Note: the PDK is modified. The flow below ran on IHP SG13G2 with a modified .lib file, in which the cells' delays, pin capacitances and power were randomly rescaled. The results are therefore not those of the original IHP SG13G2. The other PDK files (.lef, .gds, wire RC) are unchanged.

**src/rtl/snk_pkg.sv**
```systemverilog
// Shared constants and types for the snake motion engine.
package snk_pkg;

  localparam int unsigned BITS = 3;

  typedef enum logic [1:0] {
    DIR_UP    = 2'd0,
    DIR_RIGHT = 2'd1,
    DIR_DOWN  = 2'd2,
    DIR_LEFT  = 2'd3
  } dir_e;

  typedef enum logic [1:0] {
    ST_IDLE  = 2'd0,
    ST_RUN   = 2'd1,
    ST_PAUSE = 2'd2
  } state_e;

  localparam int unsigned START_X = 3;
  localparam int unsigned START_Y = 3;

  // Opposite directions differ only in bit 1 of the encoding.
  function automatic dir_e dir_reverse(dir_e d);
    return dir_e'(d ^ 2'b10);
  endfunction

endpackage

```
**src/rtl/snk_btn_edge.sv**
```systemverilog
// Two-flop synchronizer followed by a one-cycle rising-edge pulse.
module snk_btn_edge (
  input  logic CLK,
  input  logic RST,
  input  logic btn,
  output logic pulse
);

  logic meta_q, sync_q, prev_q;

  always_ff @(posedge CLK or negedge RST) begin
    if (!RST) begin
      meta_q <= 1'b0;
      sync_q <= 1'b0;
      prev_q <= 1'b0;
    end else begin
      meta_q <= btn;
      sync_q <= meta_q;
      prev_q <= sync_q;
    end
  end

  assign pulse = sync_q & ~prev_q;

endmodule

```
**src/rtl/snk_mover.sv**
```systemverilog
// Snake motion engine: start/pause FSM, tick divider, direction latch, head and body history.
module snk_mover
  import snk_pkg::*;
#(
  parameter int unsigned BITS     = snk_pkg::BITS,
  parameter int unsigned TICK_DIV = 25_000_000,
  parameter int unsigned LEN      = 4
) (
  input  logic                  CLK,
  input  logic                  RST,
  input  logic                  btn_up,
  input  logic                  btn_right,
  input  logic                  btn_down,
  input  logic                  btn_left,
  input  logic                  btn_start,
  output logic [2*BITS:0]       snake,
  output logic [LEN*2*BITS-1:0] body,
  output logic                  step_pulse,
  output logic [1:0]            state_o
);

  localparam int unsigned CW = (TICK_DIV > 1) ? $clog2(TICK_DIV) : 1;
  localparam logic [CW-1:0] CNT_LAST = CW'(TICK_DIV - 1);
  localparam logic [2*BITS-1:0] START_CELL = {BITS'(START_X), BITS'(START_Y)};

  logic up_edge, right_edge, down_edge, left_edge, start_edge;

  snk_btn_edge u_up    (.CLK(CLK), .RST(RST), .btn(btn_up),    .pulse(up_edge));
  snk_btn_edge u_right (.CLK(CLK), .RST(RST), .btn(btn_right), .pulse(right_edge));
  snk_btn_edge u_down  (.CLK(CLK), .RST(RST), .btn(btn_down),  .pulse(down_edge));
  snk_btn_edge u_left  (.CLK(CLK), .RST(RST), .btn(btn_left),  .pulse(left_edge));
  snk_btn_edge u_start (.CLK(CLK), .RST(RST), .btn(btn_start), .pulse(start_edge));

  state_e state_q, state_d;
  logic   running, active, step;
  logic [CW-1:0] cnt_q, cnt_d;
  dir_e   dir_cur_q, dir_cur_d, dir_next_q, dir_next_d, req_dir;
  logic   req_vld;
  logic [BITS-1:0] head_x_q, head_x_d, head_y_q, head_y_d;
  logic [LEN-1:0][2*BITS-1:0] body_q, body_d;
  logic   step_pulse_q;

  always_ff @(posedge CLK or negedge RST) begin
    if (!RST) begin
      state_q <= ST_IDLE;
    end else begin
      state_q <= state_d;
    end
  end

  // Encoding 3 is unreachable and behaves as IDLE.
  always_comb begin
    state_d = state_q;
    case (state_q)
      ST_RUN:   if (start_edge) state_d = ST_PAUSE;
      ST_PAUSE: if (start_edge) state_d = ST_RUN;
      default:  if (start_edge) state_d = ST_RUN;
    endcase
  end

  always_comb begin
    running = 1'b0;
    active  = 1'b0;
    state_o = ST_IDLE;
    case (state_q)
      ST_RUN: begin
        running = 1'b1;
        active  = 1'b1;
        state_o = ST_RUN;
      end
      ST_PAUSE: begin
        active  = 1'b1;
        state_o = ST_PAUSE;
      end
      default: ;
    endcase
  end

  assign step = running && (cnt_q == CNT_LAST);

  always_comb begin
    req_vld = 1'b1;
    req_dir = DIR_UP;
    if (up_edge)         req_dir = DIR_UP;
    else if (right_edge) req_dir = DIR_RIGHT;
    else if (down_edge)  req_dir = DIR_DOWN;
    else if (left_edge)  req_dir = DIR_LEFT;
    else                 req_vld = 1'b0;
  end

  always_comb begin
    cnt_d      = cnt_q;
    dir_cur_d  = dir_cur_q;
    dir_next_d = dir_next_q;
    head_x_d   = head_x_q;
    head_y_d   = head_y_q;
    body_d     = body_q;
    if (!active) begin
      cnt_d      = '0;
      dir_cur_d  = DIR_RIGHT;
      dir_next_d = DIR_RIGHT;
    end else begin
      if (running) cnt_d = step ? '0 : cnt_q + 1'b1;
      // The reverse check uses the direction in force, not the pending one.
      if (req_vld && (req_dir != dir_reverse(dir_cur_q))) dir_next_d = req_dir;
      if (step) begin
        dir_cur_d = dir_next_q;
        case (dir_next_q)
          DIR_UP:    head_y_d = head_y_q - 1'b1;
          DIR_RIGHT: head_x_d = head_x_q + 1'b1;
          DIR_DOWN:  head_y_d = head_y_q + 1'b1;
          default:   head_x_d = head_x_q - 1'b1;
        endcase
        body_d[0] = {head_x_q, head_y_q};
        for (int k = 1; k < LEN; k++) body_d[k] = body_q[k-1];
      end
    end
  end

  always_ff @(posedge CLK or negedge RST) begin
    if (!RST) begin
      cnt_q        <= '0;
      dir_cur_q    <= DIR_RIGHT;
      dir_next_q   <= DIR_RIGHT;
      head_x_q     <= BITS'(START_X);
      head_y_q     <= BITS'(START_Y);
      body_q       <= {LEN{START_CELL}};
      step_pulse_q <= 1'b0;
    end else begin
      cnt_q        <= cnt_d;
      dir_cur_q    <= dir_cur_d;
      dir_next_q   <= dir_next_d;
      head_x_q     <= head_x_d;
      head_y_q     <= head_y_d;
      body_q       <= body_d;
      step_pulse_q <= step;
    end
  end

  assign snake      = {active, head_x_q, head_y_q};
  assign body       = body_q;
  assign step_pulse = step_pulse_q;

endmodule

```
**config.mk**
```make
export PLATFORM = ihp-sg13g2
export DESIGN_NAME = snk_mover
export DESIGN_NICKNAME = d
export VERILOG_FILES = /design/src/rtl/snk_pkg.sv /design/src/rtl/snk_btn_edge.sv /design/src/rtl/snk_mover.sv
export SDC_FILE = /design/constraint.sdc
export NUM_CORES = 1
export LEC_CHECK = 0
export BUFFER_PORTS_ARGS = -buffer_cell sg13g2_buf_2
export CAP_MARGIN = 20
export CORE_ASPECT_RATIO = 0.8
export CORE_MARGIN = 24
export CORE_UTILIZATION = 25
export DETAILED_ROUTE_END_ITERATION = 12
export LIB_FILES = /design/modified/sg13g2_stdcell_typ_1p20V_25C.lib
export PLACE_DENSITY = 0.37
export SYNTH_ARGS = -nofsm -noshare
export SYNTH_HDL_FRONTEND = slang
export SYNTH_SLANG_ARGS = --single-unit
```
**constraint.sdc**
```tcl
create_clock -name CLK -period 1.64 [get_ports CLK]
set_input_delay 0.164 -clock CLK [delete_from_list [all_inputs] [get_ports CLK]]
set_output_delay 0.164 -clock CLK [all_outputs]
set_load 0.005 [all_outputs]
```
**ihp-sg13g2_excerpts/config.mk**
```make
# Excerpt of ihp-sg13g2/config.mk
# A value set with ?= is a default, which the design's own settings replace.
export DONT_USE_CELLS += \
sg13g2_lgcp_1 \
sg13g2_sighold \
sg13g2_slgcp_1 \
sg13g2_dfrbp_2
export CORE_MARGIN ?= 17.5
export PLACE_DENSITY ?= 0.65
export MIN_ROUTING_LAYER    ?= Metal2
export MAX_ROUTING_LAYER    ?= Metal5
```
**ihp-sg13g2_excerpts/tech.lef**
```lef
# Excerpt of ihp-sg13g2/lef/sg13g2_tech.lef
LAYER Metal1
  TYPE ROUTING ;
  DIRECTION HORIZONTAL ;
  PITCH 0.42 ;
  WIDTH 0.16 ;
END Metal1
LAYER Metal2
  TYPE ROUTING ;
  DIRECTION VERTICAL ;
  PITCH 0.48 ;
  WIDTH 0.20 ;
END Metal2
LAYER Metal3
  TYPE ROUTING ;
  DIRECTION HORIZONTAL ;
  PITCH 0.42 ;
  WIDTH 0.20 ;
END Metal3
LAYER Metal4
  TYPE ROUTING ;
  DIRECTION VERTICAL ;
  PITCH 0.48 ;
  WIDTH 0.20 ;
END Metal4
LAYER Metal5
  TYPE ROUTING ;
  DIRECTION HORIZONTAL ;
  PITCH 0.42 ;
  WIDTH 0.20 ;
END Metal5
# Excerpt of ihp-sg13g2/lef/sg13g2_stdcell.lef
SITE CoreSite
  CLASS CORE ;
  SIZE 0.48 BY 3.78 ;
END CoreSite
```
**ihp-sg13g2_excerpts/setRC.tcl**
```tcl
# Excerpt of ihp-sg13g2/setRC.tcl
# Resistance in kohm and capacitance in pF, per um of wire. Final timing uses extracted values instead.
set_layer_rc -layer Metal2 -resistance 2.53519E-03 -capacitance 1.69121E-04
set_layer_rc -layer Metal3 -resistance 1.54329E-03 -capacitance 1.82832E-04
set_layer_rc -layer Metal4 -resistance 6.31424E-04 -capacitance 1.66454E-04
set_layer_rc -layer Metal5 -resistance 6.84051E-04 -capacitance 8.57431E-05
set_wire_rc -signal -resistance 2.07259E-03 -capacitance 1.73072E-04
set_wire_rc -clock -resistance 2.48603E-03 -capacitance 1.44812E-04
```
**ihp-sg13g2_excerpts/modified/cells.lib**
```liberty
/* Modified .lib (not the original IHP SG13G2 values) */
/* Excerpt of the modified library that the flow read. Cells: for some kinds of gate, the type with
   the most instances after synthesis. It also covers part of the worst setup path after synthesis.
   Some of that path's arcs have their delay table, with only the index points near the path's slews
   and loads. Of an arc's conditions, only those that set its delay on the path are kept. The other
   tables are samples, cut to their first index points. Other cells, attributes and tables are
   omitted. */
/* /design/modified/sg13g2_stdcell_typ_1p20V_25C.lib (modified) */
library (sg13g2_stdcell_typ_1p20V_25C) {
  delay_model : table_lookup;
  capacitive_load_unit (1,pf);
  leakage_power_unit : "1pW";
  time_unit : "1ns";
  voltage_unit : "1V";
  nom_voltage : 1.2;
  power_lut_template (POWER_7x7ds1) {
    variable_1 : input_transition_time;
    variable_2 : total_output_net_capacitance;
  }
  lu_table_template (TIMING_DELAY_7x7ds1) {
    variable_1 : input_net_transition;
    variable_2 : total_output_net_capacitance;
  }
  power_lut_template (passive_POWER_7x1ds1) {
    variable_1 : input_transition_time;
  }
  cell (sg13g2_a22oi_1) {
    area : 10.8486;
    cell_leakage_power : 65.2665;
    pin (Y) {
      direction : "output";
      function : "!((A1*A2)+(B1*B2))";
      timing () {
        related_pin : "A1";
        timing_sense : negative_unate;
        timing_type : combinational;
        cell_rise (TIMING_DELAY_7x7ds1) {
          index_1 ("0.0186, 0.0966");
          index_2 ("0.001, 0.0234");
          values ( \
            "0.0556976, 0.191116", \
            "0.0844888, 0.225422" \
          );
        }
      }
    }
    pin (A1) {
      direction : "input";
      capacitance : 0.00304154;
      rise_capacitance : 0.00301896;
      fall_capacitance : 0.00306412;
    }
    pin (A2) {
      direction : "input";
      capacitance : 0.00303378;
      rise_capacitance : 0.00308412;
      fall_capacitance : 0.00298344;
    }
    pin (B1) {
      direction : "input";
      capacitance : 0.00297711;
      rise_capacitance : 0.00311155;
      fall_capacitance : 0.00284269;
    }
    pin (B2) {
      direction : "input";
      capacitance : 0.00295508;
      rise_capacitance : 0.00301721;
      fall_capacitance : 0.00289296;
    }
  }
  cell (sg13g2_and2_1) {
    area : 9.072;
    cell_leakage_power : 107.336;
    pin (X) {
      direction : "output";
      function : "(A*B)";
    }
    pin (A) {
      direction : "input";
      capacitance : 0.00211032;
      rise_capacitance : 0.00211183;
      fall_capacitance : 0.00210881;
    }
    pin (B) {
      direction : "input";
      capacitance : 0.00210498;
      rise_capacitance : 0.00214928;
      fall_capacitance : 0.00206067;
    }
  }
  cell (sg13g2_and3_1) {
    area : 12.7008;
    pin (X) {
      direction : "output";
      function : "(A*B*C)";
      timing () {
        related_pin : "C";
        timing_sense : positive_unate;
        timing_type : combinational;
        cell_rise (TIMING_DELAY_7x7ds1) {
          index_1 ("0.0186, 0.0966");
          index_2 ("0.001, 0.0234");
          values ( \
            "0.15136, 0.262136", \
            "0.19404, 0.305776" \
          );
        }
      }
    }
    pin (A) {
      direction : "input";
      capacitance : 0.00210465;
      rise_capacitance : 0.00209874;
      fall_capacitance : 0.00211055;
    }
    pin (B) {
      direction : "input";
      capacitance : 0.00208696;
      rise_capacitance : 0.00212192;
      fall_capacitance : 0.002052;
    }
    pin (C) {
      direction : "input";
      capacitance : 0.00209366;
      rise_capacitance : 0.00213859;
      fall_capacitance : 0.00204873;
    }
  }
  cell (sg13g2_buf_1) {
    area : 7.2576;
    cell_leakage_power : 66.1902;
    pin (X) {
      direction : "output";
      function : "A";
    }
    pin (A) {
      direction : "input";
      capacitance : 0.00203705;
      rise_capacitance : 0.00206346;
      fall_capacitance : 0.00201065;
    }
  }
  cell (sg13g2_buf_2) {
    area : 9.072;
    pin (X) {
      direction : "output";
      function : "A";
      timing () {
        related_pin : "A";
        timing_sense : positive_unate;
        timing_type : combinational;
        cell_rise (TIMING_DELAY_7x7ds1) {
          index_1 ("0.0186, 0.0966");
          index_2 ("0.001, 0.0468, 0.078");
          values ( \
            "0.0790563, 0.177945, 0.239653", \
            "0.131847, 0.232259, 0.2939" \
          );
        }
      }
    }
    pin (A) {
      direction : "input";
      capacitance : 0.00235733;
      rise_capacitance : 0.0023967;
      fall_capacitance : 0.00231797;
    }
  }
  cell (sg13g2_buf_4) {
    area : 14.5152;
    pin (X) {
      direction : "output";
      function : "A";
      timing () {
        related_pin : "A";
        timing_sense : positive_unate;
        timing_type : combinational;
        cell_rise (TIMING_DELAY_7x7ds1) {
          index_1 ("0.0186, 0.0966");
          index_2 ("0.001, 0.0936, 0.156");
          values ( \
            "0.0999164, 0.206526, 0.268597", \
            "0.158712, 0.266989, 0.328737" \
          );
        }
      }
    }
    pin (A) {
      direction : "input";
      capacitance : 0.00333193;
      rise_capacitance : 0.00347328;
      fall_capacitance : 0.0031906;
    }
  }
  cell (sg13g2_dfrbpq_1) {
    area : 48.9888;
    cell_leakage_power : 209.312;
    pin (Q) {
      direction : "output";
      function : "IQ";
      timing () {
        related_pin : "CLK";
        timing_sense : non_unate;
        timing_type : rising_edge;
        cell_rise (TIMING_DELAY_7x7ds1) {
          index_1 ("0.0186, 0.0966");
          index_2 ("0.001, 0.0234");
          values ( \
            "0.179759, 0.254789", \
            "0.222965, 0.298657" \
          );
        }
      }
    }
    pin (CLK) {
      direction : "input";
      capacitance : 0.00180029;
      rise_capacitance : 0.00193008;
      fall_capacitance : 0.00164887;
      internal_power () {
        rise_power (passive_POWER_7x1ds1) {
          index_1 ("0.0186, 0.0966, 0.174");
          values ( \
            "0.0167911, 0.016204, 0.0162441" \
          );
        }
      }
    }
    pin (D) {
      direction : "input";
      capacitance : 0.000922753;
      rise_capacitance : 0.000916195;
      fall_capacitance : 0.000929318;
    }
    pin (RESET_B) {
      direction : "input";
      capacitance : 0.00330633;
      rise_capacitance : 0.00331278;
      fall_capacitance : 0.00330095;
    }
    ff (IQ,IQN) {
      clear : "RESET_B'";
      clocked_on : "CLK";
      next_state : "D";
    }
  }
  cell (sg13g2_inv_1) {
    area : 5.4432;
    cell_leakage_power : 35.2818;
    pin (Y) {
      direction : "output";
      function : "!(A)";
      timing () {
        related_pin : "A";
        timing_sense : negative_unate;
        timing_type : combinational;
        cell_rise (TIMING_DELAY_7x7ds1) {
          index_1 ("0.0186, 0.0966, 0.174");
          index_2 ("0.001, 0.0234, 0.039");
          values ( \
            "0.0185082, 0.0764072, 0.115323", \
            "0.0358501, 0.114641, 0.155108", \
            "0.0445134, 0.144927, 0.190113" \
          );
        }
      }
    }
    pin (A) {
      direction : "input";
      capacitance : 0.00209324;
      rise_capacitance : 0.00213102;
      fall_capacitance : 0.00205547;
    }
  }
  cell (sg13g2_mux2_1) {
    area : 18.144;
    cell_leakage_power : 108.389;
    pin (X) {
      direction : "output";
      function : "(!S*A0)+(S*A1)";
      timing () {
        related_pin : "A0";
        timing_sense : positive_unate;
        timing_type : combinational;
        cell_rise (TIMING_DELAY_7x7ds1) {
          index_1 ("0.0186, 0.0966");
          index_2 ("0.001, 0.0234");
          values ( \
            "0.120532, 0.228273", \
            "0.174713, 0.282962" \
          );
        }
      }
    }
    pin (A0) {
      direction : "input";
      capacitance : 0.00194638;
      rise_capacitance : 0.00197611;
      fall_capacitance : 0.00191666;
    }
    pin (A1) {
      direction : "input";
      capacitance : 0.00201923;
      rise_capacitance : 0.00204883;
      fall_capacitance : 0.00198962;
    }
    pin (S) {
      direction : "input";
      capacitance : 0.00353522;
      rise_capacitance : 0.00356761;
      fall_capacitance : 0.00350282;
    }
  }
  cell (sg13g2_nand2_1) {
    area : 7.2576;
    cell_leakage_power : 35.7481;
    pin (Y) {
      direction : "output";
      function : "!(A*B)";
      internal_power () {
        related_pin : "B";
        rise_power (POWER_7x7ds1) {
          index_1 ("0.0186, 0.0966");
          index_2 ("0.001, 0.0234");
          values ( \
            "0.00184142, 0.0019807", \
            "0.00169741, 0.0018522" \
          );
        }
      }
    }
    pin (A) {
      direction : "input";
      capacitance : 0.00210673;
      rise_capacitance : 0.00213718;
      fall_capacitance : 0.00207628;
    }
    pin (B) {
      direction : "input";
      capacitance : 0.00217403;
      rise_capacitance : 0.0022601;
      fall_capacitance : 0.00208795;
    }
  }
  cell (sg13g2_nand3_1) {
    area : 9.072;
    pin (Y) {
      direction : "output";
      function : "!(A*B*C)";
      timing () {
        related_pin : "C";
        timing_sense : negative_unate;
        timing_type : combinational;
        cell_fall (TIMING_DELAY_7x7ds1) {
          index_1 ("0.0186, 0.0966");
          index_2 ("0.001, 0.0234");
          values ( \
            "0.0497215, 0.167486", \
            "0.0721168, 0.194674" \
          );
        }
      }
    }
    pin (A) {
      direction : "input";
      capacitance : 0.00210223;
      rise_capacitance : 0.00212849;
      fall_capacitance : 0.00207597;
    }
    pin (B) {
      direction : "input";
      capacitance : 0.00219693;
      rise_capacitance : 0.00227388;
      fall_capacitance : 0.00211997;
    }
    pin (C) {
      direction : "input";
      capacitance : 0.00217479;
      rise_capacitance : 0.00226318;
      fall_capacitance : 0.00208641;
    }
  }
  cell (sg13g2_nor2_1) {
    area : 7.2576;
    cell_leakage_power : 34.8279;
    pin (Y) {
      direction : "output";
      function : "!(A+B)";
      timing () {
        related_pin : "A";
        timing_sense : negative_unate;
        timing_type : combinational;
        cell_rise (TIMING_DELAY_7x7ds1) {
          index_1 ("0.0186, 0.0966, 0.174");
          index_2 ("0.001, 0.0234");
          values ( \
            "0.0419479, 0.172917", \
            "0.0656106, 0.20404", \
            "0.078468, 0.231196" \
          );
        }
      }
    }
    pin (A) {
      direction : "input";
      capacitance : 0.00206766;
      rise_capacitance : 0.00204828;
      fall_capacitance : 0.00208704;
    }
    pin (B) {
      direction : "input";
      capacitance : 0.00198496;
      rise_capacitance : 0.00203508;
      fall_capacitance : 0.00193483;
    }
  }
  cell (sg13g2_o21ai_1) {
    area : 9.072;
    cell_leakage_power : 73.4512;
    pin (Y) {
      direction : "output";
      function : "!((A1+A2)*B1)";
      timing () {
        related_pin : "A2";
        timing_sense : negative_unate;
        timing_type : combinational;
        cell_rise (TIMING_DELAY_7x7ds1) {
          index_1 ("0.0186, 0.0966, 0.174");
          index_2 ("0.001, 0.0234, 0.039");
          values ( \
            "0.0590686, 0.218528, 0.326973", \
            "0.0887764, 0.254512, 0.363313", \
            "0.109627, 0.289663, 0.398907" \
          );
        }
      }
      internal_power () {
        related_pin : "B1";
        rise_power (POWER_7x7ds1) {
          index_1 ("0.0186, 0.0966");
          index_2 ("0.001, 0.0234, 0.039");
          values ( \
            "0.00160531, 0.00209212, 0.00208489", \
            "0.00145993, 0.00186839, 0.00190533" \
          );
        }
      }
    }
    pin (A1) {
      direction : "input";
      capacitance : 0.00286582;
      rise_capacitance : 0.00294455;
      fall_capacitance : 0.00278708;
    }
    pin (A2) {
      direction : "input";
      capacitance : 0.00283951;
      rise_capacitance : 0.00299841;
      fall_capacitance : 0.00268061;
    }
    pin (B1) {
      direction : "input";
      capacitance : 0.00272819;
      rise_capacitance : 0.00280468;
      fall_capacitance : 0.00265169;
    }
  }
  cell (sg13g2_or2_1) {
    area : 9.072;
    cell_leakage_power : 63.1923;
    pin (X) {
      direction : "output";
      function : "(A+B)";
      timing () {
        related_pin : "A";
        timing_sense : positive_unate;
        timing_type : combinational;
        cell_rise (TIMING_DELAY_7x7ds1) {
          index_1 ("0.0186, 0.0966, 0.174");
          index_2 ("0.001, 0.0234, 0.039");
          values ( \
            "0.0822954, 0.178618, 0.24203", \
            "0.136554, 0.233641, 0.29713", \
            "0.171546, 0.269901, 0.333331" \
          );
        }
      }
    }
    pin (A) {
      direction : "input";
      capacitance : 0.00195031;
      rise_capacitance : 0.00194285;
      fall_capacitance : 0.00195777;
    }
    pin (B) {
      direction : "input";
      capacitance : 0.00181472;
      rise_capacitance : 0.00185568;
      fall_capacitance : 0.00177376;
    }
  }
  cell (sg13g2_xnor2_1) {
    area : 14.5152;
    cell_leakage_power : 148.023;
    pin (Y) {
      direction : "output";
      function : "!(A^B)";
    }
    pin (A) {
      direction : "input";
      capacitance : 0.00455365;
      rise_capacitance : 0.00458053;
      fall_capacitance : 0.00452677;
    }
    pin (B) {
      direction : "input";
      capacitance : 0.00412153;
      rise_capacitance : 0.00413878;
      fall_capacitance : 0.00410428;
    }
  }
  cell (sg13g2_xor2_1) {
    area : 14.5152;
    pin (X) {
      direction : "output";
      function : "(A^B)";
      timing () {
        related_pin : "B";
        timing_sense : positive_unate;
        timing_type : combinational;
        when : "!A";
        cell_fall (TIMING_DELAY_7x7ds1) {
          index_1 ("0.0186, 0.0966, 0.174");
          index_2 ("0.001, 0.0234");
          values ( \
            "0.131972, 0.231258", \
            "0.18285, 0.28449", \
            "0.217496, 0.321694" \
          );
        }
      }
    }
    pin (A) {
      direction : "input";
      capacitance : 0.00465367;
      rise_capacitance : 0.00470906;
      fall_capacitance : 0.00459827;
    }
    pin (B) {
      direction : "input";
      capacitance : 0.00415984;
      rise_capacitance : 0.00422558;
      fall_capacitance : 0.0040941;
    }
  }
}
```
The following results are with the modified .lib, not the original.
==> Cells and area after synthesis, for the excerpt's cell types <==
{ "synth_cell_usage": {"columns": ["cell", "n", "total_area_um2"], "rows": [
  ["dfrbpq_1", 77, 3772.1],
  ["nand2_1", 40, 290.3],
  ["inv_1", 39, 212.3],
  ["o21ai_1", 38, 344.7],
  ["nor2_1", 17, 123.4],
  ["xnor2_1", 15, 217.7],
  ["nand3_1", 13, 117.9],
  ["a22oi_1", 12, 130.2],
  ["xor2_1", 11, 159.7],
  ["mux2_1", 10, 181.4],
  ["and2_1", 8, 72.6],
  ["buf_1", 8, 58.1],
  ["buf_2", 6, 54.4],
  ["buf_4", 4, 58.1],
  ["and3_1", 4, 50.8],
  ["or2_1", 1, 9.1],
  ["types not in the excerpt (13)", 59, 651.4],
  ["total", 362, 6504.2]
]} }

==> Worst setup path after synthesis, arc by arc <==
OpenSTA, ideal clock, no wires.
{ "synth_launch": {"path_kind": "register to register", "launch_clk_at_ns": 0.0000} }
{ "synth_arcs": {"columns": ["cell", "arc", "edge_in_out", "input_transition_ns", "fanout", "output_load_pF", "arc_delay_ns", "out_arrival_ns"], "rows": [
  ["dfrbpq_1", "CLK -> Q", "rise -> rise", 0.0000, 7, 0.0163, 0.2204, 0.2204],
  ["and4_1", "B -> X", "rise -> rise", 0.0871, 1, 0.0035, 0.2391, 0.4596],
  ["buf_4", "A -> X", "rise -> rise", 0.0606, 8, 0.0178, 0.1510, 0.6106],
  ["and3_1", "C -> X", "rise -> rise", 0.0516, 1, 0.0024, 0.1764, 0.7870],
  ["buf_2", "A -> X", "rise -> rise", 0.0458, 6, 0.0161, 0.1301, 0.9171],
  ["nand3_1", "C -> Y", "rise -> fall", 0.0637, 1, 0.0041, 0.0793, 0.9964],
  ["xor2_1", "B -> X", "fall -> fall", 0.0619, 1, 0.0027, 0.1678, 1.1642],
  ["o21ai_1", "A2 -> Y", "fall -> rise", 0.0730, 1, 0.0009, 0.0792, 1.2434]
]} }
{ "synth_path_end": {"arrival_ns": 1.2434, "t_required_ns": 1.4933, "setup_slack_ns": 0.2500} }

The following results are with the modified .lib, not the original.
==> results.json <==
{
  "status": "finished with violations",
  "violations": "max-fanout violations",
  "start_util_pct": 25.8,
  "stdcell_count": 467,
  "grt_usage_pct": 3.79,
  "die_x_um": 228,
  "grt_pass1_vias": 2928,
  "ios": 41,
  "row_count": 37,
  "htreeDepth": 4,
  "worstRegToRegCells": 5,
  "peakVddDrop_uv": 12300,
  "critPathMaxFanout": 5,
  "clk-insertion-delay-late_ns": 0.41,
  "root_buffer": "buf_8",
  "critPathKind": "reg -> reg",
  "ys_seq_elements": 77,
  "cts_buffers": 17,
  "yosysWarnings": 1,
  "cts_tree": "built",
  "area.growth.synth_to_final_pct": 23.4,
  "pwr-share-seq_pct": 57.6,
  "slew_violations": 0,
  "place.gp.congestion": 0.509,
  "wl_per_cell_um": 25.4,
  "vias_per_cell": 5.92,
  "nets": 473,
  "cp-start-kind": "flop",
  "die_y_um": 192,
  "hpwl_mm": 9.06,
  "fillers": 1665,
  "tapCellCount": 0,
  "yosys.cell_types.count": 29,
  "drive_gt1_share_pct": 16.5,
  "p_leak_nw": 650,
  "finClkSkew_ns": 0.00396,
  "worstMarginPinSlew_ns": 0.301,
  "syn_area_um2": 6500,
  "cp-end-kind": "flop",
  "slew_headroom_pct": 88.0,
  "p_clk_share_pct": 36.1,
  "p_per_area_nw_per_um2": 871,
  "syn_nets": 369,
  "timing.fmax_mhz": 664,
  "fin_util_pct": 31.9,
  "finalSetupViolCount": 0,
  "cp_data_required_time_ns": 1.90,
  "drtAntennaViolNets": 0,
  "worst_slack_ns": 0.134,
  "cts_buffer_depth": 2,
  "route.detailed.drc": 0,
  "grt_pass1_wl_mm": 18.7,
  "yosys.area.top_type_share_pct": 58.0,
  "antenna_cells": 0,
  "rsz0062_at_grt": "false",
  "antenna_found_initial": 0,
  "fin_crit_sh_pct": 91.8,
  "portBuffers": 40,
  "cap_violations": 0,
  "drt-total-wl_mm": 11.9,
  "drtIter0Drc": 89,
  "regToRegSetupSlack_ns": 0.13,
  "sw_frac_of_total_pct": 11.6,
  "drv_fanout": 1,
  "dp.cells": 437,
  "power.net_switching_w": 0.000807,
  "dr_total_vias": 2766,
  "synth_area_leaders": "dfrbpq_1 (58%), o21ai_1 (5.3%), nand2_1 (4.5%)",
  "core_um2": 25200,
  "gr-total-overflow": 0,
  "critPathMaxStageDelay_ns": 0.36,
  "fin_crit_ns": 1.51,
  "hold_violations": 0,
  "cp.arrival_ns": 1.77,
  "crit_chain": "and4_1, and3_1, and2_1, nand4_1, a22oi_1",
  "internal_power_w": 0.00618,
  "seq_area_frac_synth_pct": 58.0,
  "cp_slowest_cell": "and4_1",
  "comb_power_share_pct": 6.2,
  "hold_slack_ns": 0.0620,
  "clkTransAtPathRegs_ns": 0.04,
  "dieArea_um2": 43900,
  "place_ws_ns": -0.00144,
  "cts.sinks": 77,
  "fin_setup_tns_ns": 0,
  "avgSynthCellArea_um2": 18.0,
  "hold_path_class": "in -> async",
  "syn_inst": 362,
  "yosys.area.top_type": "dfrbpq_1",
  "grt_max_degree": 17,
  "drtPass1Iterations": 5
}
==> layer usage <==
layer | track usage [%] | wire, µm | vias to the layer above
Metal1 | - | - | 1494
Metal2 | 8.11 | 5770 | 1245
Metal3 | 7.11 | 6020 | 27
Metal4 | 0 | 64 | 0
Metal5 | 0 | 0 | -
==> kinds of logic after synthesis <==
logic type | after synthesis | share of synthesized area [%]
AOI/OAI and AO/OA | 60 | 8.75
xor gates and xnor gates | 26 | 5.80
buffers and inverters | 58 | 6.25
DFF | 77 | 58.0
muxes | 10 | 2.79
and+or+nand+nor | 131 | 18.4
==> state kept, by name, summed over array words and instances, names as in the netlist, 2 cells and up <==
name and cells:
body 24, cnt_q 25, dir_cur_q 2, dir_next_q 2, head_x_q 3, head_y_q 3, state_q 2
==> critical path, delay by kind of cell (launching register included) <==
| family | cells | cell delay, ns |
|---|---|---|
| AO/OA/AOI/OAI | 1 | 0.11 |
| AND/OR/NAND/NOR | 4 | 0.98 |
| flip-flops | 1 | 0.27 |
==> path summary, 6_finish.rpt <==
kind	to	startpoint
max in group asynchronous	cnt_q[0]$_DFFE_PN0P_	RST
min in group CLK	u_down.sync_q$_DFF_PN0_	u_down.meta_q$_DFF_PN0_
worst max register to register	cnt_q[16]$_DFFE_PN0P_	cnt_q[7]$_DFFE_PN0P_
worst min-delay path	u_right.meta_q$_DFF_PN0_	RST
worst min register to register	u_down.sync_q$_DFF_PN0_	u_down.meta_q$_DFF_PN0_
worst max-delay path	cnt_q[16]$_DFFE_PN0P_	cnt_q[7]$_DFFE_PN0P_
==> cell type report <==
type	instances	area [µm²]	share of cell area, %
clock buffer	20	771	9.61
sequential	77	3770	47.0
multi-input combinational	227	2330	29.0
inverter	39	214	2.67
timing repair buffer	104	940	11.7
==> synth_stat cells, drive strengths merged <==
library cell and n:
dfrbpq 77, nand2 40, inv 39, o21ai 38, buf 19, nor2 18, nand4 16, xnor2 15
nand3 13, a22oi 12, xor2 11, mux2 10, a21oi 9, and2 8, nor3 8, nor2b 7
nand2b 6, nor4 6, and3 4, and4 3, a21o 1, nand3b 1, or2 1
==> power by group through the flow <==
stage / Clock (W) / Combinational, W / Sequential, W
final: 0.00252 / 0.000437 / 0.00403
after CTS: 0.00258 / 0.000443 / 0.00403
after floorplan: 0 / 0.000262 / 0.00407
after global routing: 0.00265 / 0.000497 / 0.00404
after global placement: 0 / 0.000430 / 0.00408
after detailed placement: 0 / 0.000428 / 0.00408
==> stage by stage <==
| stage | total power [W] | area, µm² |
|---|---|---|
| after CTS | 0.00705 | 7970 |
| after global routing | 0.00718 | 8030 |
| after detailed placement | 0.00451 | 7090 |
| final | 0.00699 | 8030 |
| after global placement | 0.00451 | 7090 |
| after floorplan | 0.00433 | 6500 |
==> cells in the final DEF (no fill, tap or decap), types with 10 or more instances in the layout <==
master,n
nand4_1,16
buf_2,50
buf_1,49
xor2_1,11
nor2_1,17
buf_16,16
mux2_1,10
dfrbpq_1,77
xnor2_1,15
nand2_1,40
nand3_1,13
inv_1,38
a22oi_1,12
o21ai_1,38
==> repair_timing <==
| item | in CTS | in global routing |
|---|---|---|
| endpoints found under the hold margin | 5 | 0 |
| hold buffers | 5 | 0 |
| resized for setup | 2 | 9 |
| setup buffers | 2 | 3 |
| setup endpoints to repair | 18 | 18 |
| pin swaps | 1 | 2 |
| gates cloned | 0 | 0 |
Power figures use the tool's default switching activity.
